## src/rtl/sdram_pkg.sv

```systemverilog
// rtl/sdram_pkg.sv - shared command encodings, FSM states and helpers for the SDRAM sequencer
package sdram_pkg;

  // {cs_n, ras_n, cas_n, we_n}
  localparam logic [3:0] CMD_NOP   = 4'b0111;
  localparam logic [3:0] CMD_ACT   = 4'b0011;
  localparam logic [3:0] CMD_RD    = 4'b0101;
  localparam logic [3:0] CMD_WR    = 4'b0100;
  localparam logic [3:0] CMD_PRE   = 4'b0010;
  localparam logic [3:0] CMD_REF   = 4'b0001;
  localparam logic [3:0] CMD_MRS   = 4'b0000;
  localparam logic [3:0] CMD_DESEL = 4'b1111;

  localparam int A10_BIT = 10;

  typedef enum logic [3:0] {
    ST_INIT_WAIT,
    ST_INIT_PRE,
    ST_INIT_REF1,
    ST_INIT_REF2,
    ST_INIT_MRS,
    ST_IDLE,
    ST_ACT,
    ST_RW,
    ST_REF
  } seq_state_t;

  function automatic int max2(input int x, input int y);
    return (x > y) ? x : y;
  endfunction

endpackage

```

## src/rtl/sdram_refresh_timer.sv

```systemverilog
// rtl/sdram_refresh_timer.sv - free-running refresh interval counter with a single pending flag
module sdram_refresh_timer #(
  parameter int T_REFI = 780
) (
  input  logic clk,
  input  logic rst_n,
  input  logic enable,
  input  logic ack,
  output logic due,
  output logic pending
);

  localparam int CW = $clog2(T_REFI + 1);

  logic [CW-1:0] cnt;

  assign due = enable && (cnt == CW'(T_REFI - 1));

  // A new expiry wins over a same-cycle ack so no interval is lost.
  always_ff @(posedge clk or negedge rst_n) begin
    if (!rst_n) begin
      cnt     <= '0;
      pending <= 1'b0;
    end else begin
      if (!enable || due) cnt <= '0;
      else                cnt <= cnt + CW'(1);
      if (due)      pending <= 1'b1;
      else if (ack) pending <= 1'b0;
    end
  end

endmodule

```

## src/rtl/sdram_cmd_seq.sv

```systemverilog
// rtl/sdram_cmd_seq.sv - SDRAM init/refresh/ACT->RD/WR-AP command sequencer (SDRAM_CMD_SEQ_FAST_INIT_EN: 16-cycle power-up wait)
module sdram_cmd_seq
  import sdram_pkg::*;
#(
  parameter int W_ROW    = 13,
  parameter int W_COL    = 10,
  parameter int W_BANK   = 2,
  parameter int T_INIT   = 20000,
  parameter int T_RP     = 3,
  parameter int T_RCD    = 3,
  parameter int T_RFC    = 9,
  parameter int T_MRD    = 2,
  parameter int T_RWDONE = 8,
  parameter int T_REFI   = 780,
  parameter logic [W_ROW-1:0] MODE_REG = 13'h020
) (
  input  logic                          clk,
  input  logic                          rst_n,
  input  logic                          req_valid,
  output logic                          req_ready,
  input  logic                          req_write,
  input  logic [W_BANK+W_ROW+W_COL-1:0] req_addr,
  output logic                          init_done,
  output logic                          sdram_cke,
  output logic                          sdram_cs_n,
  output logic                          sdram_ras_n,
  output logic                          sdram_cas_n,
  output logic                          sdram_we_n,
  output logic [W_BANK-1:0]             sdram_ba,
  output logic [W_ROW-1:0]              sdram_a
);

`ifdef SDRAM_CMD_SEQ_FAST_INIT_EN
  localparam int INIT_CYCLES = 16;
`else
  localparam int INIT_CYCLES = T_INIT;
`endif

  localparam int T_MAX = max2(max2(max2(INIT_CYCLES, T_RWDONE), max2(T_RFC, T_RCD)),
                              max2(T_RP, T_MRD));
  localparam int TW = $clog2(T_MAX + 1);

  localparam logic [W_ROW-1:0] A_AP = W_ROW'(1 << A10_BIT);

  // Timer is loaded with T-1 so the next command lands exactly T cycles later.
  localparam logic [TW-1:0] LD_RP    = TW'(T_RP - 1);
  localparam logic [TW-1:0] LD_RCD   = TW'(T_RCD - 1);
  localparam logic [TW-1:0] LD_RFC   = TW'(T_RFC - 1);
  localparam logic [TW-1:0] LD_MRD   = TW'(T_MRD - 1);
  localparam logic [TW-1:0] LD_RW    = TW'(T_RWDONE - 1);
  localparam logic [TW-1:0] LD_INIT  = TW'(INIT_CYCLES);

  seq_state_t         state_q, state_d;
  logic [TW-1:0]      timer_q, timer_d;
  logic [3:0]         cmd_q, cmd_d;
  logic [W_BANK-1:0]  ba_d;
  logic [W_ROW-1:0]   a_d;
  logic [W_COL-1:0]   col_q, col_d;
  logic               wr_q, wr_d;
  logic               init_done_d;
  logic               ready_d;
  logic               ref_ack;
  logic               ref_due;
  logic               ref_pending;
  logic               pending_d;
  logic               timer_zero;

  wire [W_BANK-1:0] req_bank = req_addr[W_BANK+W_ROW+W_COL-1 -: W_BANK];
  wire [W_ROW-1:0]  req_row  = req_addr[W_ROW+W_COL-1 -: W_ROW];
  wire [W_COL-1:0]  req_col  = req_addr[W_COL-1:0];

  sdram_refresh_timer #(
    .T_REFI (T_REFI)
  ) u_refresh_timer (
    .clk     (clk),
    .rst_n   (rst_n),
    .enable  (init_done),
    .ack     (ref_ack),
    .due     (ref_due),
    .pending (ref_pending)
  );

  assign timer_zero = (timer_q == '0);
  assign pending_d  = ref_due || (ref_pending && !ref_ack);

  always_comb begin
    state_d     = state_q;
    timer_d     = timer_zero ? timer_q : timer_q - TW'(1);
    cmd_d       = CMD_NOP;
    ba_d        = sdram_ba;
    a_d         = sdram_a;
    col_d       = col_q;
    wr_d        = wr_q;
    init_done_d = init_done;
    ref_ack     = 1'b0;

    case (state_q)
      ST_INIT_WAIT: if (timer_zero) begin
        cmd_d   = CMD_PRE;
        a_d     = A_AP;
        ba_d    = '0;
        timer_d = LD_RP;
        state_d = ST_INIT_PRE;
      end
      ST_INIT_PRE: if (timer_zero) begin
        cmd_d   = CMD_REF;
        timer_d = LD_RFC;
        state_d = ST_INIT_REF1;
      end
      ST_INIT_REF1: if (timer_zero) begin
        cmd_d   = CMD_REF;
        timer_d = LD_RFC;
        state_d = ST_INIT_REF2;
      end
      ST_INIT_REF2: if (timer_zero) begin
        cmd_d   = CMD_MRS;
        a_d     = MODE_REG;
        ba_d    = '0;
        timer_d = LD_MRD;
        state_d = ST_INIT_MRS;
      end
      ST_INIT_MRS: if (timer_zero) begin
        init_done_d = 1'b1;
        state_d     = ST_IDLE;
      end
      ST_IDLE: begin
        // Refresh outranks a waiting request.
        if (ref_pending) begin
          cmd_d   = CMD_REF;
          ref_ack = 1'b1;
          timer_d = LD_RFC;
          state_d = ST_REF;
        end else if (req_valid && req_ready) begin
          cmd_d   = CMD_ACT;
          ba_d    = req_bank;
          a_d     = req_row;
          col_d   = req_col;
          wr_d    = req_write;
          timer_d = LD_RCD;
          state_d = ST_ACT;
        end
      end
      ST_ACT: if (timer_zero) begin
        cmd_d   = wr_q ? CMD_WR : CMD_RD;
        a_d     = A_AP | W_ROW'(col_q);
        timer_d = LD_RW;
        state_d = ST_RW;
      end
      ST_RW, ST_REF: if (timer_zero) begin
        state_d = ST_IDLE;
      end
      default: state_d = ST_INIT_WAIT;
    endcase

    ready_d = (state_d == ST_IDLE) && !pending_d;
  end

  always_ff @(posedge clk or negedge rst_n) begin
    if (!rst_n) begin
      state_q   <= ST_INIT_WAIT;
      timer_q   <= LD_INIT;
      cmd_q     <= CMD_DESEL;
      sdram_cke <= 1'b0;
      sdram_ba  <= '0;
      sdram_a   <= '0;
      col_q     <= '0;
      wr_q      <= 1'b0;
      init_done <= 1'b0;
      req_ready <= 1'b0;
    end else begin
      state_q   <= state_d;
      timer_q   <= timer_d;
      cmd_q     <= cmd_d;
      sdram_cke <= 1'b1;
      sdram_ba  <= ba_d;
      sdram_a   <= a_d;
      col_q     <= col_d;
      wr_q      <= wr_d;
      init_done <= init_done_d;
      req_ready <= ready_d;
    end
  end

  assign {sdram_cs_n, sdram_ras_n, sdram_cas_n, sdram_we_n} = cmd_q;

endmodule

```

## config.mk

```make
export PLATFORM = asap7
export DESIGN_NAME = sdram_cmd_seq
export DESIGN_NICKNAME = d
export VERILOG_FILES = /design/src/rtl/sdram_pkg.sv /design/src/rtl/sdram_refresh_timer.sv /design/src/rtl/sdram_cmd_seq.sv
export SDC_FILE = /design/constraint.sdc
export NUM_CORES = 1
export LEC_CHECK = 0
export ABC_CLOCK_PERIOD_IN_PS = 560
export BUFFER_PORTS_ARGS = -buffer_cell BUFx2_ASAP7_75t_R
export CAP_MARGIN = 20
export CORE_MARGIN = 2
export CORE_UTILIZATION = 50
export CORNER = WC
export DETAILED_ROUTE_END_ITERATION = 12
export PLACE_DENSITY = 0.75
export SLEW_MARGIN = 30
export SYNTH_ARGS = -nofsm -noshare
export SYNTH_HDL_FRONTEND = slang
export SYNTH_SLANG_ARGS = --single-unit
```

## constraint.sdc

```tcl
# times in ps, capacitances in fF
create_clock -name clk -period 560 [get_ports clk]
set_clock_uncertainty 15 [all_clocks]
set_input_delay 56 -clock clk [delete_from_list [all_inputs] [get_ports clk]]
set_output_delay 56 -clock clk [all_outputs]
set_load 2 [all_outputs]
```

## asap7_excerpts/config.mk

```make
# From asap7/config.mk (excerpt)
# The design's config.mk overrides what is set with ?=.
export DONT_USE_CELLS          = *x1p*_ASAP7* *xp*_ASAP7*
export DONT_USE_CELLS          += SDF* ICG*
export IO_PLACER_H             ?= M4
export IO_PLACER_V             ?= M5
export MIN_ROUTING_LAYER       ?= M2
export MIN_CLK_ROUTING_LAYER   ?= M4
export MAX_ROUTING_LAYER       ?= M7
```

## asap7_excerpts/tech.lef

```lef
# From asap7/lef/asap7_tech_1x_201209.lef (excerpt)
LAYER M2
  TYPE ROUTING ;
  DIRECTION HORIZONTAL ;
  WIDTH 0.018 ;
  PITCH 0.045 0.036 ;
END M2
LAYER M3
  TYPE ROUTING ;
  DIRECTION VERTICAL ;
  PITCH 0.036 ;
  WIDTH 0.018 ;
END M3
LAYER M4
  TYPE ROUTING ;
  DIRECTION HORIZONTAL ;
  PITCH 0.048 ;
  WIDTH 0.024 ;
END M4
LAYER M5
  TYPE ROUTING ;
  DIRECTION VERTICAL ;
  PITCH 0.048 ;
  WIDTH 0.024 ;
END M5
LAYER M6
  TYPE ROUTING ;
  DIRECTION HORIZONTAL ;
  PITCH 0.064 ;
  WIDTH 0.032 ;
END M6
LAYER M7
  TYPE ROUTING ;
  DIRECTION VERTICAL ;
  PITCH 0.064 ;
  WIDTH 0.032 ;
  TYPE ROUTING ;
  DIRECTION VERTICAL ;
END M7
# From asap7/lef/asap7sc7p5t_28_R_1x_220121a.lef (excerpt)
SITE asap7sc7p5t
  CLASS CORE ;
  SIZE 0.054 BY 0.270 ;
END asap7sc7p5t
```

## asap7_excerpts/setRC.tcl

```tcl
# From asap7/setRC.tcl (excerpt)
# Resistance in kohm and capacitance in fF, per um of wire. Final timing uses extracted values instead.
set_layer_rc -layer M2 -resistance 4.62311E-02 -capacitance 1.84542E-01
set_layer_rc -layer M3 -resistance 3.63251E-02 -capacitance 1.53955E-01
set_layer_rc -layer M4 -resistance 2.03083E-02 -capacitance 1.89434E-01
set_layer_rc -layer M5 -resistance 1.93005E-02 -capacitance 1.71593E-01
set_layer_rc -layer M6 -resistance 1.18619E-02 -capacitance 1.76146E-01
set_layer_rc -layer M7 -resistance 1.25311E-02 -capacitance 1.47030E-01
set_wire_rc -signal -resistance 3.23151E-02 -capacitance 1.73323E-01
set_wire_rc -clock -resistance 5.13971E-02 -capacitance 1.44549E-01
```

## asap7_excerpts/cells.lib

```liberty
/* Excerpt of the cell library that the flow read, with its values unchanged. Cells: for some kinds
   of gate, the type with the most instances after synthesis of run 1. It also covers part of the
   worst setup path after synthesis of run 1. Some of that path's arcs have their delay table, with
   only the index points near the path's slews and loads. Where several tables fit an arc's edges,
   the slowest sets its delay; tables that set no delay on this path are left out. Further tables
   are examples, with their first few index points only. Units and nominal conditions, the same in
   each file, are given once. Other cells, attributes and tables are omitted. */
/* asap7/lib/NLDM/asap7sc7p5t_AO_RVT_SS_nldm_211120.lib.gz */
library (asap7sc7p5t_AO_RVT_SS_nldm_211120) {
  delay_model : table_lookup;
  capacitive_load_unit (1,ff);
  leakage_power_unit : "1pW";
  time_unit : "1ps";
  voltage_unit : "1V";
  input_threshold_pct_fall : 50;
  input_threshold_pct_rise : 50;
  nom_temperature : 100;
  nom_voltage : 0.63;
  output_threshold_pct_fall : 50;
  output_threshold_pct_rise : 50;
  slew_lower_threshold_pct_fall : 10;
  slew_lower_threshold_pct_rise : 10;
  slew_upper_threshold_pct_fall : 90;
  slew_upper_threshold_pct_rise : 90;
  operating_conditions (PVT_0P63V_100C) {
    process : 1;
    temperature : 100;
    voltage : 0.63;
  }
  cell (AO21x1_ASAP7_75t_R) {
    area : 0.08748;
    leakage_power () {
      value : 1595.57;
    }
    pin (Y) {
      direction : output;
      function : "(A1 * A2) + (B)";
      max_capacitance : 46.08;
    }
    pin (A1) {
      direction : input;
      capacitance : 0.514506;
      rise_capacitance : 0.514506;
      fall_capacitance : 0.50706;
    }
    pin (A2) {
      direction : input;
      capacitance : 0.528252;
      rise_capacitance : 0.528014;
      fall_capacitance : 0.528252;
    }
    pin (B) {
      direction : input;
      capacitance : 0.529141;
      rise_capacitance : 0.525341;
      fall_capacitance : 0.529141;
    }
  }
}
/* asap7/lib/NLDM/asap7sc7p5t_INVBUF_RVT_SS_nldm_220122.lib.gz */
library (asap7sc7p5t_INVBUF_RVT_SS_nldm_211120) {
  cell (INVx1_ASAP7_75t_R) {
    area : 0.04374;
    leakage_power () {
      value : 707.158;
    }
    pin (Y) {
      direction : output;
      function : "!A";
      max_capacitance : 46.08;
    }
    pin (A) {
      direction : input;
      capacitance : 0.578766;
      rise_capacitance : 0.578766;
      fall_capacitance : 0.578112;
    }
  }
}
/* asap7/lib/NLDM/asap7sc7p5t_OA_RVT_SS_nldm_211120.lib.gz */
library (asap7sc7p5t_OA_RVT_SS_nldm_211120) {
  cell (OA21x2_ASAP7_75t_R) {
    area : 0.10206;
    leakage_power () {
      value : 2495.68;
    }
    pin (Y) {
      direction : output;
      function : "(A1 * B) + (A2 * B)";
      max_capacitance : 92.16;
    }
    pin (A1) {
      direction : input;
      capacitance : 0.513005;
      rise_capacitance : 0.508331;
      fall_capacitance : 0.513005;
    }
    pin (A2) {
      direction : input;
      capacitance : 0.542924;
      rise_capacitance : 0.542924;
      fall_capacitance : 0.542145;
    }
    pin (B) {
      direction : input;
      capacitance : 0.531608;
      rise_capacitance : 0.531608;
      fall_capacitance : 0.525547;
    }
  }
}
/* asap7/lib/NLDM/asap7sc7p5t_SEQ_RVT_SS_nldm_220123.lib */
library (asap7sc7p5t_SEQ_RVT_SS_nldm_220123) {
  lu_table_template (delay_template_7x7) {
    variable_1 : input_net_transition;
    variable_2 : total_output_net_capacitance;
  }
  power_lut_template (passive_power_template_7x1) {
    variable_1 : input_transition_time;
  }
  cell (DFFASRHQNx1_ASAP7_75t_R) {
    area : 0.37908;
    leakage_power () {
      value : 4004.39;
    }
    pin (QN) {
      direction : output;
      function : "IQN";
      max_capacitance : 46.08;
      timing () {
        related_pin : "CLK";
        timing_sense : non_unate;
        timing_type : rising_edge;
        cell_fall (delay_template_7x7) {
          index_1 ("5, 10");
          index_2 ("2.88, 5.76");
          values ( \
            "103.894, 124.444", \
            "105.75, 126.286" \
          );
        }
      }
    }
    pin (CLK) {
      direction : input;
      capacitance : 0.433982;
      rise_capacitance : 0.433982;
      fall_capacitance : 0.433396;
      internal_power () {
        when : "(!D * !RESETN * !SETN * !QN)";
        rise_power (passive_power_template_7x1) {
          index_1 ("5, 10");
          values ( \
            "0.212268, 0.210696" \
          );
        }
      }
    }
    pin (D) {
      direction : input;
      capacitance : 0.527811;
      rise_capacitance : 0.527811;
      fall_capacitance : 0.521693;
    }
    pin (RESETN) {
      direction : input;
      capacitance : 0.704025;
      rise_capacitance : 0.704025;
      fall_capacitance : 0.701066;
    }
    pin (SETN) {
      direction : input;
      capacitance : 1.02641;
      rise_capacitance : 1.02641;
      fall_capacitance : 1.0259;
    }
    ff (IQN,IQNN) {
      clear : "!SETN";
      clocked_on : "CLK";
      next_state : "!D";
      preset : "!RESETN";
    }
  }
}
/* asap7/lib/NLDM/asap7sc7p5t_SIMPLE_RVT_SS_nldm_211120.lib.gz */
library (asap7sc7p5t_SIMPLE_RVT_SS_nldm_211120) {
  lu_table_template (delay_template_7x7_x1) {
    variable_1 : input_net_transition;
    variable_2 : total_output_net_capacitance;
  }
  cell (AND2x2_ASAP7_75t_R) {
    area : 0.08748;
    leakage_power () {
      value : 2258.46;
    }
    pin (Y) {
      direction : output;
      function : "(A * B)";
      max_capacitance : 92.16;
      timing () {
        related_pin : "B";
        timing_sense : positive_unate;
        timing_type : combinational;
        cell_rise (delay_template_7x7_x1) {
          index_1 ("10, 20, 40");
          index_2 ("1.44, 2.88, 5.76");
          values ( \
            "29.6422, 35.3243, 45.3045", \
            "32.8624, 38.5289, 48.544", \
            "39.1545, 44.7979, 54.791" \
          );
        }
      }
    }
    pin (A) {
      direction : input;
      capacitance : 0.447496;
      rise_capacitance : 0.447496;
      fall_capacitance : 0.437154;
    }
    pin (B) {
      direction : input;
      capacitance : 0.490388;
      rise_capacitance : 0.489888;
      fall_capacitance : 0.490388;
    }
  }
  cell (OR2x2_ASAP7_75t_R) {
    area : 0.08748;
    pin (Y) {
      direction : output;
      function : "(A) + (B)";
      max_capacitance : 92.16;
      timing () {
        related_pin : "B";
        timing_sense : positive_unate;
        timing_type : combinational;
        cell_fall (delay_template_7x7_x1) {
          index_1 ("10, 20, 40, 80");
          index_2 ("1.44, 2.88");
          values ( \
            "35.9717, 41.1937", \
            "38.7949, 44.0292", \
            "45.0362, 50.2291", \
            "54.9314, 60.3567" \
          );
        }
      }
    }
    pin (A) {
      direction : input;
      capacitance : 0.473034;
      rise_capacitance : 0.464643;
      fall_capacitance : 0.473034;
    }
    pin (B) {
      direction : input;
      capacitance : 0.486821;
      rise_capacitance : 0.486821;
      fall_capacitance : 0.485815;
    }
  }
  cell (OR3x1_ASAP7_75t_R) {
    area : 0.08748;
    pin (Y) {
      direction : output;
      function : "(A) + (B) + (C)";
      max_capacitance : 46.08;
      timing () {
        related_pin : "C";
        timing_sense : positive_unate;
        timing_type : combinational;
        cell_fall (delay_template_7x7_x1) {
          index_1 ("10, 20, 40, 80");
          index_2 ("1.44, 2.88");
          values ( \
            "49.8127, 58.8612", \
            "51.8108, 60.8392", \
            "55.4759, 64.4735", \
            "61.5917, 70.8082" \
          );
        }
      }
    }
    pin (A) {
      direction : input;
      capacitance : 0.549179;
      rise_capacitance : 0.549179;
      fall_capacitance : 0.548439;
    }
    pin (B) {
      direction : input;
      capacitance : 0.510903;
      rise_capacitance : 0.504309;
      fall_capacitance : 0.510903;
    }
    pin (C) {
      direction : input;
      capacitance : 0.511424;
      rise_capacitance : 0.50249;
      fall_capacitance : 0.511424;
    }
  }
  cell (XOR2x2_ASAP7_75t_R) {
    area : 0.16038;
    pin (Y) {
      direction : output;
      function : "(A * !B) + (!A * B)";
      max_capacitance : 92.16;
      timing () {
        related_pin : "B";
        timing_sense : negative_unate;
        timing_type : combinational;
        when : "A";
        cell_rise (delay_template_7x7_x1) {
          index_1 ("20, 40");
          index_2 ("1.44, 2.88");
          values ( \
            "53.2917, 59.2748", \
            "59.9333, 65.8999" \
          );
        }
      }
    }
    pin (A) {
      direction : input;
      capacitance : 0.847255;
      rise_capacitance : 0.783507;
      fall_capacitance : 0.847255;
    }
    pin (B) {
      direction : input;
      capacitance : 0.901156;
      rise_capacitance : 0.901156;
      fall_capacitance : 0.893152;
    }
  }
}
```

### Cells and area after synthesis of run 1, for the excerpt's cell types

Instances and area:

| cell type | count | area (µm²) |
|---|---|---|
| DFFASRHQNx1 | 63 | 23.882 |
| INVx1 | 48 | 2.100 |
| AO21x1 | 28 | 2.449 |
| AND2x2 | 25 | 2.187 |
| OA21x2 | 19 | 1.939 |
| OR3x1 | 9 | 0.787 |
| OR2x2 | 7 | 0.612 |
| XOR2x2 | 4 | 0.642 |
| types not in the excerpt (21) | 118 | 12.670 |
| total | 321 | 47.268 |

### Slew, load and delay along the worst setup path after synthesis of run 1

No wires, ideal clock.

| start of the path | value |
|---|---|
| kind | reg2reg |
| clock arrival at the launching flip-flop | 0.0 ps |

Arcs:

| cell type | arc | transitions | input transition (ps) | fanout | load capacitance (fF) | arc delay (ps) | arrival at the output (ps) |
|---|---|---|---|---|---|---|---|
| DFFASRHQNx1 | CLK->QN | rise->fall | 0.0 | 5 | 3.27 | 104.8 | 104.8 |
| OR3x1 | C->Y | fall->fall | 63.8 | 3 | 1.91 | 62.1 | 167.0 |
| OR2x2 | B->Y | fall->fall | 31.4 | 4 | 2.42 | 45.9 | 212.9 |
| OR3x1 | C->Y | fall->fall | 23.1 | 4 | 2.66 | 60.0 | 272.9 |
| OR3x1 | C->Y | fall->fall | 38.3 | 4 | 2.78 | 63.5 | 336.4 |
| XOR2x2 | B->Y | fall->rise | 39.5 | 1 | 0.49 | 55.8 | 392.3 |
| AND2x2 | B->Y | rise->rise | 14.3 | 1 | 0.53 | 27.4 | 419.7 |

| at the end point | value |
|---|---|
| arrival time | 419.7 ps |
| data required time | 511.1 ps |
| path slack | 91.4 ps |

==> impl_metrics.csv, run 1 <==
group,metric,value,unit
pwr,p_comb_frac,0.450,
final_layout,drive_above_1_share,0.3845,
detailed_routing,vias,3520,
sta,holdWs,7.845,ps
sta,min_period,510.7,ps
clocking,postCtsSetupBuffers,0,
detailed_routing,first_pass_iters,4,
logic_synthesis,yosysTopAreaCell,"DFFASRHQNx1",
logic_synthesis,synthArstFlopShare,1.000,
critical_path,critPathCaptureType,"flop",
detailed_routing,ant_nets,0,
critical_path,crit_chain,"INVx1 -> AND4x2 -> AND4x1 -> AO21x1 -> AND3x1 -> AO21x1",
floorplanning,initial_core_util,0.5175,
final_layout,final_net_count,500,
critical_path,crit_buf_inv,1,
sta,worst_pin_slew,161.7,ps
clocking,clkTransAtPathRegs,46,ps
pwr,peakVddDrop,2581,uV
final_layout,final_common_cell,"BUFx2",
sta,hold_viol_final,0,
outcome,outcome,"completed",
sta,period_share,0.9119,
worst_hold_path,worstHoldPathCells,4,
final_layout,nFillCells,486,
critical_path,ff2ff_setup_slack,49,ps
critical_path,startpoint_type,"flop",
pwr,p_sw,0.0001431,W
critical_path,cp.arrival,560,ps
critical_path,r2r_start,"state_q[0]$_DFF_PN0_",
detailed_routing,route.detailed.drc,0,
grt,grt_pass1_vias,3116,
sta,relSlewSlack,0.4947,
critical_path,critPathSlowestCell,"DFFASRHQNx1",
pwr,p_clk_frac,0.163,
clocking,cts_sinks,63,
pwr,swShare,0.3525,
logic_synthesis,netlist.area_leader.share,0.5052,
critical_path,reg2reg_depth,6,
clocking,clk_latency,93,ps
sta,finalSetupViolCount,0,
final_layout,syn_to_final_growth,25.32,%
sta,tns,0,ps
floorplanning,coreArea,91.34,um^2
place,dpl.hpwl,695.2,um
clocking,cts_made_buffers,9,
worst_hold_path,holdPathEnd,"sdram_a[10]$_DFFE_PN0P_",
final_layout,n_antenna_cell,0,
place,portBuffers,50,
critical_path,slowest_delay,103,ps
detailed_routing,avgViaCountPerCell,6.447,
critical_path,cp_top_family,"simple AND/OR/NAND/NOR gates",
pwr,intPower,0.0002623,W
final_layout,final_cell_mix,"102 x BUFx2, 64 x TIEHIx1, 63 x DFFASRHQNx1",
floorplanning,rows,35,
clocking,clock-root-buffer,"BUFx2",
clocking,clock_path_buffers,2,
worst_hold_path,hold_class,"input port to flop",
sta,drv_slew,0,
floorplanning,num_io_pins,51,
grt,grt_first_pass_wirelength,1528,um
critical_path,r2r-end,"sdram_a[11]$_DFFE_PN0P_",
clocking,cts_resized,0,
critical_path,path_common_cell,"AO21x1",
run,maxCapViolations,0,
detailed_routing,drt-initial-drc-count,72,
logic_synthesis,yosysSeqAreaShare,0.5052,
floorplanning,dieHeight,13.72,um
logic_synthesis,ys_ff_latch,63,
critical_path,critical_path_required,609,ps
logic_synthesis,syn_avg_cell_area,0.1473,um^2
pwr,seq_power_share,0.386,
clocking,cts_htree_levels,3,
clocking,cts_tree,"done",
pwr,power_per_cell_area,6854,mW/mm^2
critical_path,worstSetupPathType,"flop to flop",
grt,grt_util_all_layers,0.06082,
place,gp_congestion,0.5596,
floorplanning,die_w,13.72,um
sta,timing.fmax,1958,MHz
grt,overflow,0,
clocking,postCtsHoldBufs,29,
logic_synthesis,ys_warn_count,1,
logic_synthesis,synth.distinct_cells,29,
worst_hold_path,hp-start,"req_addr[20]",
grt,grt_max_degree,43,
floorplanning,dieArea,188.3,um^2
logic_synthesis,synth_area_leaders,"DFFASRHQNx1 51%, AO21x1 5.2%, AND2x2 4.6%",
pwr,p_leak,592.5,nW
logic_synthesis,netlist_instances,321,
detailed_routing,wl_per_cell,1.760,um
critical_path,cp_max_fo,12,
sta,rsz0062_at_grt,"false",
detailed_routing,drt-total-wl,961,um
logic_synthesis,netlist_area,47.27,um^2
logic_synthesis,synth-main-ff-cell,"DFFASRHQNx1",
[sequential cells by signal (all words and copies together), names as in the netlist, 2 cells and up]
name,flops
sdram_ba,2
timer_q,15
u_refresh_timer.cnt,10
cmd_q,4
state_q,4
sdram_a,13
col_q,10
[worst register-to-register path, stage delays in order, from the launching register on]
cell	delay, ps
DFFASRHQNx1	103
INVx1	47
AND4x2	64
AND4x1	84
AO21x1	90
AND3x1	55
AO21x1	26
[cell families (layout without fill, tap and decap cells)]
kind of cell,Yosys count,after routing,share of synthesized area
other cells,2,65,0.001851
buf+inv,67,159,0.07927
flops,63,63,0.5052
xor+xnor,8,8,0.02714
compound gates,79,79,0.1801
simple gates,102,102,0.2064
[how the worst max path moves through the flow]
stage	from	end	slack (ps)	cells after the start
floorplan	u_refresh_timer.cnt[0]$_DFF_PN0_	u_refresh_timer.cnt[8]$_DFF_PN0_	91	6
global placement	state_q[3]$_DFF_PN0_	sdram_a[2]$_DFFE_PN0P_	72	6
global route	state_q[0]$_DFF_PN0_	sdram_a[12]$_DFFE_PN0P_	36	6
CTS	state_q[0]$_DFF_PN0_	sdram_a[11]$_DFFE_PN0P_	54	6
detailed placement	state_q[0]$_DFF_PN0_	sdram_a[11]$_DFFE_PN0P_	59	6
finish	state_q[0]$_DFF_PN0_	sdram_a[11]$_DFFE_PN0P_	49	6
[final cells by class]
cell class	count	area [um^2]	share of cell area
flip-flops and latches	63	23.88	0.4031
multi-input cells	189	19.55	0.3301
repair buffers	94	7.246	0.1223
tie cells	65	2.843	0.04799
inverters	49	2.187	0.03692
well taps	70	2.041	0.03446
clock buffers	14	1.327	0.02240
clock inverters	2	0.1604	0.002707
[cells in the mapped netlist (3+ instances only)]
master,number
AO22x1,3
OR2x2,7
AO221x1,10
AOI21x1,5
AND3x1,20
BUFx6f,3
AND4x2,3
AND4x1,13
AO21x1,28
OR3x1,9
BUFx2,13
NOR2x1,9
OA211x2,7
XNOR2x2,4
INVx1,48
OA21x2,19
OAI21x1,6
AND2x2,25
DFFASRHQNx1,63
NAND2x1,11
XOR2x2,4
[stage by stage]
stage               cells    util  power [W]  worst slack (ps)  area [um^2]
floorplan             384       -  0.0003061             91.45        50.02
global placement      495  0.6002  0.0003352             72.21        54.82
detailed placement    495  0.6002  0.0003377             58.56        54.82
CTS                   540  0.6396  0.0004057             53.94        58.42
global route          546  0.6485  0.0004224             35.56        59.24
finish                546  0.6485  0.0004060             49.32        59.24
[per-layer routing]
layer,routed length [um],GRT usage,part of all wire
M7,0,0,0
M6,0,0,0
M3,476,0.1148,0.50
M4,90,0.01442,0.094
M5,39,0.02382,0.041
M2,354,0.1448,0.37
[power by group through the flow]
stage | sequential (W) | combinational [W] | clock (W)
finish | 0.000157 | 0.000183 | 0.0000664
global route | 0.000159 | 0.000193 | 0.0000711
CTS | 0.000157 | 0.000181 | 0.0000676
detailed placement | 0.000159 | 0.000178 | 0
global placement | 0.000159 | 0.000176 | 0
floorplan | 0.000156 | 0.000150 | 0
No activity file was read; power rests on OpenSTA's default activity.
==> inputs of run 2 (changes only) <==
--- a/config.mk
+++ b/config.mk
@@ -13,7 +13,10 @@
 export CORNER = WC
 export DETAILED_ROUTE_END_ITERATION = 12
 export PLACE_DENSITY = 0.75
+export RECOVER_POWER = 100
 export SLEW_MARGIN = 30
 export SYNTH_ARGS = -nofsm -noshare
 export SYNTH_HDL_FRONTEND = slang
+export SYNTH_HIERARCHICAL = 1
+export SYNTH_MINIMUM_KEEP_SIZE = 0
 export SYNTH_SLANG_ARGS = --single-unit
==> run 2 against run 1 <==
Net effect: routed wire length increased by 0.62%; setup slack got worse by 19 ps; synthesized cell count increased by 3.7%; non-clock buffer count increased by 7; sequential power decreased by 55%; first-iteration DRC count increased by 82%.
==> impl_metrics.csv, run 2 <==
group,metric,value,unit
floorplanning,die_w,13.83,um
detailed_routing,drt-initial-drc-count,131,
pwr,peakVddDrop,1521,uV
pwr,power_per_cell_area,2524,mW/mm^2
grt,grt_max_degree,35,
detailed_routing,drt-total-wl,967,um
grt,grt_first_pass_wirelength,1564,um
clocking,cts_made_buffers,9,
grt,grt_pass1_vias,3223,
logic_synthesis,yosysMostFrequentCell,"DFFASRHQNx1",
clocking,cts_htree_levels,3,
pwr,p_leak,685.6,nW
detailed_routing,first_pass_iters,4,
final_layout,nFillCells,492,
floorplanning,dieHeight,13.83,um
place,dpl.hpwl,690.8,um
sta,drv_slew,0,
clocking,cts_resized,0,
final_layout,drive_above_1_share,0.3529,
logic_synthesis,synth_area_leaders,"DFFASRHQNx1 49%, INVx1 4.3%, OA21x2 4.0%",
critical_path,startpoint_type,"flop",
final_layout,largest_register_ffs,15,
final_layout,final_area,60.35,um^2
clocking,clk_latency,94,ps
grt,grt_util_all_layers,0.06138,
critical_path,crit_chain,"AND4x1 -> AND4x2 -> BUFx2 -> NOR2x1 -> AND2x2 -> XNOR2x2 -> AND2x2",
final_layout,final_cell_mix,"108 x BUFx2, 64 x TIEHIx1, 63 x DFFASRHQNx1",
critical_path,slowest_delay,120,ps
final_layout,final_net_count,518,
outcome,outcome,"completed",
clocking,clkTransAtPathRegs,46,ps
sta,hold_viol_final,0,
detailed_routing,avgViaCountPerCell,6.330,
sta,relSlewSlack,0.1945,
sta,timing.fmax,1888,MHz
logic_synthesis,synth_commonest_cells,"63 x DFFASRHQNx1, 47 x INVx1, 22 x AO21x1, 22 x NAND2x1, 19 x OA21x2",
place,gp_congestion,0.5784,
final_layout,final_common_cell,"BUFx2",
floorplanning,initial_core_util,0.5230,
worst_hold_path,hold_class,"input port to flop",
place,placed_area,55.97,um^2
sta,rsz0062_at_grt,"false",
clocking,clock_path_buffers,2,
logic_synthesis,yosysSeqAreaShare,0.4944,
logic_synthesis,synthArstFlopShare,1.000,
critical_path,critical_path_required,608,ps
floorplanning,rows,35,
clocking,cts_sinks,63,
logic_synthesis,netlist.area_leader.share,0.4944,
detailed_routing,route.detailed.drc,0,
sta,period_share,0.9458,
clocking,clock-root-buffer,"BUFx2",
detailed_routing,wl_per_cell,1.718,um
critical_path,path_common_cell,"AND2x2",
critical_path,cp_max_fo,9,
place,portBuffers,50,
logic_synthesis,netlist_instances,333,
logic_synthesis,yosysTopAreaCell,"DFFASRHQNx1",
sta,worst_pin_slew,257.8,ps
floorplanning,num_io_pins,51,
logic_synthesis,netlist_area,48.30,um^2
clocking,postCtsSetupBuffers,0,
logic_synthesis,synth.distinct_cells,36,
pwr,finalPower,0.0001523,W
final_layout,syn_to_final_growth,24.93,%
final_layout,reg.largest.list,"timer_q x15, sdram_a x13",
grt,overflow,0,
final_layout,top_register,"timer_q",
run,maxCapViolations,0,
critical_path,cp.arrival,578,ps
sta,min_period,529.7,ps
final_layout,fin_cells,563,
logic_synthesis,syn_avg_cell_area,0.1451,um^2
sta,finalSetupViolCount,0,
place,dp.cells,507,
floorplanning,coreArea,92.36,um^2
critical_path,worstSetupPathType,"flop to flop",
floorplanning,dieArea,191.2,um^2
sta,tns,0,ps
detailed_routing,ant_nets,0,
final_layout,n_antenna_cell,0,
logic_synthesis,ys_ff_latch,63,
logic_synthesis,synth-main-ff-cell,"DFFASRHQNx1",
clocking,cts_tree,"done",
critical_path,critPathSlowestCell,"DFFASRHQNx1",
critical_path,critPathCaptureType,"flop",
logic_synthesis,ys_warn_count,33,
detailed_routing,vias,3564,
-- run 2: metal layers --
| layer | GRT usage | vias up | wire length (um) |
|---|---|---|---|
| M4 | 0.02469 | 40 | 94 |
| M3 | 0.1179 | 217 | 483 |
| M5 | 0.02129 | 0 | 33 |
| M6 | 0 | 0 | 0 |
| M7 | 0 | - | 0 |
| M2 | 0.1372 | 1948 | 356 |
| M1 | - | 1359 | - |
-- run 2: power by group --
group | switching [W] | internal, W
clock | 0.0000361 | 0.0000337
combinational | 0.00000634 | 0.00000515
sequential | 0.0000000459 | 0.0000704
-- run 2: worst paths after layout --
check                                        startpoint                 endpoint  slack (ps)  cells after the start
worst max register to register     timer_q[0]$_DFF_PN0_     timer_q[5]$_DFF_PN1_          30                      7
min in group asynchronous                         rst_n    init_done$_DFFE_PN0P_          36                      3
worst max-delay path               timer_q[0]$_DFF_PN0_     timer_q[5]$_DFF_PN1_          30                      7
worst min-delay path                       req_addr[10]   sdram_a[0]$_DFFE_PN0P_          13                      3
worst min register to register  sdram_a[11]$_DFFE_PN0P_  sdram_a[11]$_DFFE_PN0P_          68                      1
max in group asynchronous                         rst_n  sdram_a[10]$_DFFE_PN0P_         324                      4
-- run 2: logic make-up (layout without fill, tap and decap cells) --
group | count (synthesis) | count (layout) | share of synthesized area
compound gates | 78 | 78 | 0.1730
simple gates | 113 | 113 | 0.2188
flops | 63 | 63 | 0.4944
buf+inv | 65 | 163 | 0.07425
other cells | 3 | 65 | 0.002717
xor+xnor | 11 | 11 | 0.03682
-- run 2: layout make-up --
cell class,instances,area (um^2),share of cell area
timing repair buffer,101,7.421,0.1230
multi-input combinational,202,20.57,0.3409
tap,70,2.041,0.03382
clock inverter,2,0.1458,0.002416
tie,65,2.843,0.04711
sequential,63,23.88,0.3957
inverter,47,2.056,0.03407
clock buffer,13,1.385,0.02295
-- run 2: through the flow --
step	setup WS [ps]	hold WS, ps	utilization
after global routing	16.31	3.343	0.6534
after global placement	65.29	69.18	0.6060
final	30.34	13.02	0.6534
after floorplan	90.66	-1.842	-
after CTS	46.44	1.763	0.6486
after detailed placement	55.78	70.01	0.6060
-- run 2: critical path: cells and delay by family, from the launching register on --
| family | cells | cell delay (ps) |
|---|---|---|
| xor+xnor | 1 | 43 |
| buf+inv | 1 | 54 |
| flops | 1 | 120 |
| simple gates | 5 | 269 |
-- run 2: timing repair --
action,CTS,global route
hold endpoints to repair,47,8
hold buffers,33,8
endpoints found under the setup margin,0,0
==> inputs of run 3 (changes only) <==
--- a/config.mk
+++ b/config.mk
@@ -12,7 +12,7 @@
 export CORE_UTILIZATION = 50
 export CORNER = WC
 export DETAILED_ROUTE_END_ITERATION = 12
-export PLACE_DENSITY = 0.75
+export PLACE_DENSITY = 0.72
 export RECOVER_POWER = 100
 export SLEW_MARGIN = 30
 export SYNTH_ARGS = -nofsm -noshare
==> run 3 against run 2 <==
Net effect: routed wire length down 0.83%; critical path depth is 1 lower; clock-buffer cell count is 2 higher; core utilization down 0.095 points; register-to-register slack is essentially flat; flip-flop and latch count did not move; power grew 1.1%; die area did not move; setup slack better by 0.99 ps; non-clock buffer count down 2; via count decreased by 0.67%; critical path type unchanged.
==> impl_metrics.csv, run 3 (synthesis results as in run 2) <==
group,metric,value,unit
floorplanning,rows,35,
final_layout,reg.largest.list,"timer_q x15, sdram_a x13",
critical_path,cp_max_fo,27,
final_layout,drive_above_1_share,0.3557,
grt,grt_pass1_vias,3163,
pwr,p_leak,685.0,nW
place,gp_congestion,0.5474,
final_layout,final_net_count,516,
detailed_routing,drt-initial-drc-count,136,
clocking,cts_tree,"done",
sta,timing.fmax,1892,MHz
grt,grt_util_all_layers,0.06002,
worst_hold_path,hold_class,"input port to flop",
detailed_routing,avgViaCountPerCell,6.299,
outcome,outcome,"completed",
clocking,cts_sinks,63,
critical_path,worstSetupPathType,"flop to flop",
sta,fin_ws,31.33,ps
clocking,clock-root-buffer,"BUFx2",
critical_path,crit_chain,"AND4x1 -> AND4x1 -> OAI21x1 -> AO21x2 -> OR4x1 -> AND2x2",
final_layout,final_common_cell,"BUFx2",
floorplanning,die_w,13.83,um
detailed_routing,vias,3540,
clocking,cts_made_buffers,9,
final_layout,final_cell_mix,"111 x BUFx2, 64 x TIEHIx1, 63 x DFFASRHQNx1",
floorplanning,dieHeight,13.83,um
run,maxCapViolations,0,
critical_path,startpoint_type,"flop",
sta,worst_pin_slew,292.2,ps
clocking,cts_resized,0,
sta,tns,0,ps
clocking,clkTransAtPathRegs,49,ps
sta,hold_viol_final,0,
critical_path,cp_top_family,"simple AND/OR/NAND/NOR gates",
detailed_routing,ant_nets,0,
detailed_routing,drt-total-wl,959,um
clocking,cts_htree_levels,3,
final_layout,syn_to_final_growth,24.75,%
detailed_routing,wl_per_cell,1.706,um
detailed_routing,first_pass_iters,3,
clocking,clock_path_buffers,2,
place,place_ws,57.86,ps
floorplanning,num_io_pins,51,
place,dp.cells,507,
pwr,peakVddDrop,1040,uV
sta,finalSetupViolCount,0,
place,portBuffers,50,
sta,rsz0062_at_grt,"false",
final_layout,n_antenna_cell,0,
pwr,power_per_cell_area,2555,mW/mm^2
sta,period_share,0.9440,
clocking,clk_latency,95,ps
grt,grt_first_pass_wirelength,1517,um
final_layout,fin_cells,562,
detailed_routing,route.detailed.drc,0,
critical_path,critPathCaptureType,"flop",
critical_path,slowest_delay,119,ps
final_layout,top_register,"timer_q",
place,dpl.hpwl,676.2,um
sta,min_period,528.7,ps
critical_path,crit_buf_inv,0,
floorplanning,dieArea,191.2,um^2
sta,relSlewSlack,0.08694,
grt,overflow,0,
critical_path,path_common_cell,"AND4x1",
critical_path,cp.arrival,603,ps
final_layout,largest_register_ffs,15,
grt,grt_max_degree,41,
final_layout,nFillCells,509,
floorplanning,coreArea,92.36,um^2
critical_path,critPathSlowestCell,"DFFASRHQNx1",
critical_path,critical_path_required,635,ps
sta,drv_slew,0,
floorplanning,initial_core_util,0.5230,
[run 3: stage by stage]
step | utilization | hold slack, ps | total power, W | instance area [um^2]
final | 0.6524 | 8.563 | 0.0001540 | 60.26
after detailed placement | 0.6055 | 71.08 | 0.00008099 | 55.93
after global routing | 0.6524 | 0.6950 | 0.0001590 | 60.26
after floorplan | - | -1.842 | 0.00007581 | 51.02
after CTS | 0.6486 | 1.870 | 0.0001535 | 59.91
after global placement | 0.6055 | 70.74 | 0.00008094 | 55.93
[run 3: final timing paths]
| kind | startpoint | endpoint | slack, ps | cells past startpoint |
|---|---|---|---|---|
| worst min-delay path | req_addr[13] | sdram_a[3]$_DFFE_PN0P_ | 9 | 3 |
| min in group asynchronous | rst_n | u_refresh_timer/cnt[2]$_DFF_PN0_ | 43 | 3 |
| worst max register to register | timer_q[10]$_DFF_PN1_ | sdram_a[10]$_DFFE_PN0P_ | 31 | 6 |
| worst min register to register | sdram_a[11]$_DFFE_PN0P_ | sdram_a[11]$_DFFE_PN0P_ | 71 | 1 |
| max in group asynchronous | rst_n | sdram_a[3]$_DFFE_PN0P_ | 307 | 4 |
| worst max-delay path | timer_q[10]$_DFF_PN1_ | sdram_a[10]$_DFFE_PN0P_ | 31 | 6 |
[run 3: repair_timing]
item | in CTS | in global routing
endpoints found under the hold margin | 48 | 6
setup buffers | 0 | 0
hold buffers | 33 | 6
[run 3: layout make-up]
cell class | instances | area [um^2] | share of cell area
clock buffer | 15 | 1.487 | 0.02468
clock inverter | 1 | 0.08748 | 0.001452
inverter | 47 | 2.056 | 0.03412
multi-input combinational | 202 | 20.65 | 0.3426
sequential | 63 | 23.88 | 0.3963
tap | 70 | 2.041 | 0.03387
tie | 65 | 2.843 | 0.04718
timing repair buffer | 99 | 7.217 | 0.1198
[run 3: report_power, final]
part            total, W  switching [W]  leakage [nW]  internal [W]
Sequential     0.0000705   0.0000000438           148     0.0000703
Combinational  0.0000118     0.00000623           511    0.00000501
Clock          0.0000717      0.0000368          25.5     0.0000348
Total           0.000154      0.0000431           685      0.000110
[run 3: layer usage]
layer | GRT usage | wire (um)
M7 | 0 | 0
M6 | 0 | 0
M5 | 0.02088 | 35
M4 | 0.02857 | 97
M3 | 0.1193 | 478
M2 | 0.1252 | 347
[run 3: worst min-delay path, delay by kind of cell]
family,cells,cell delay [ps]
buf+inv,1,23
compound gates,2,68
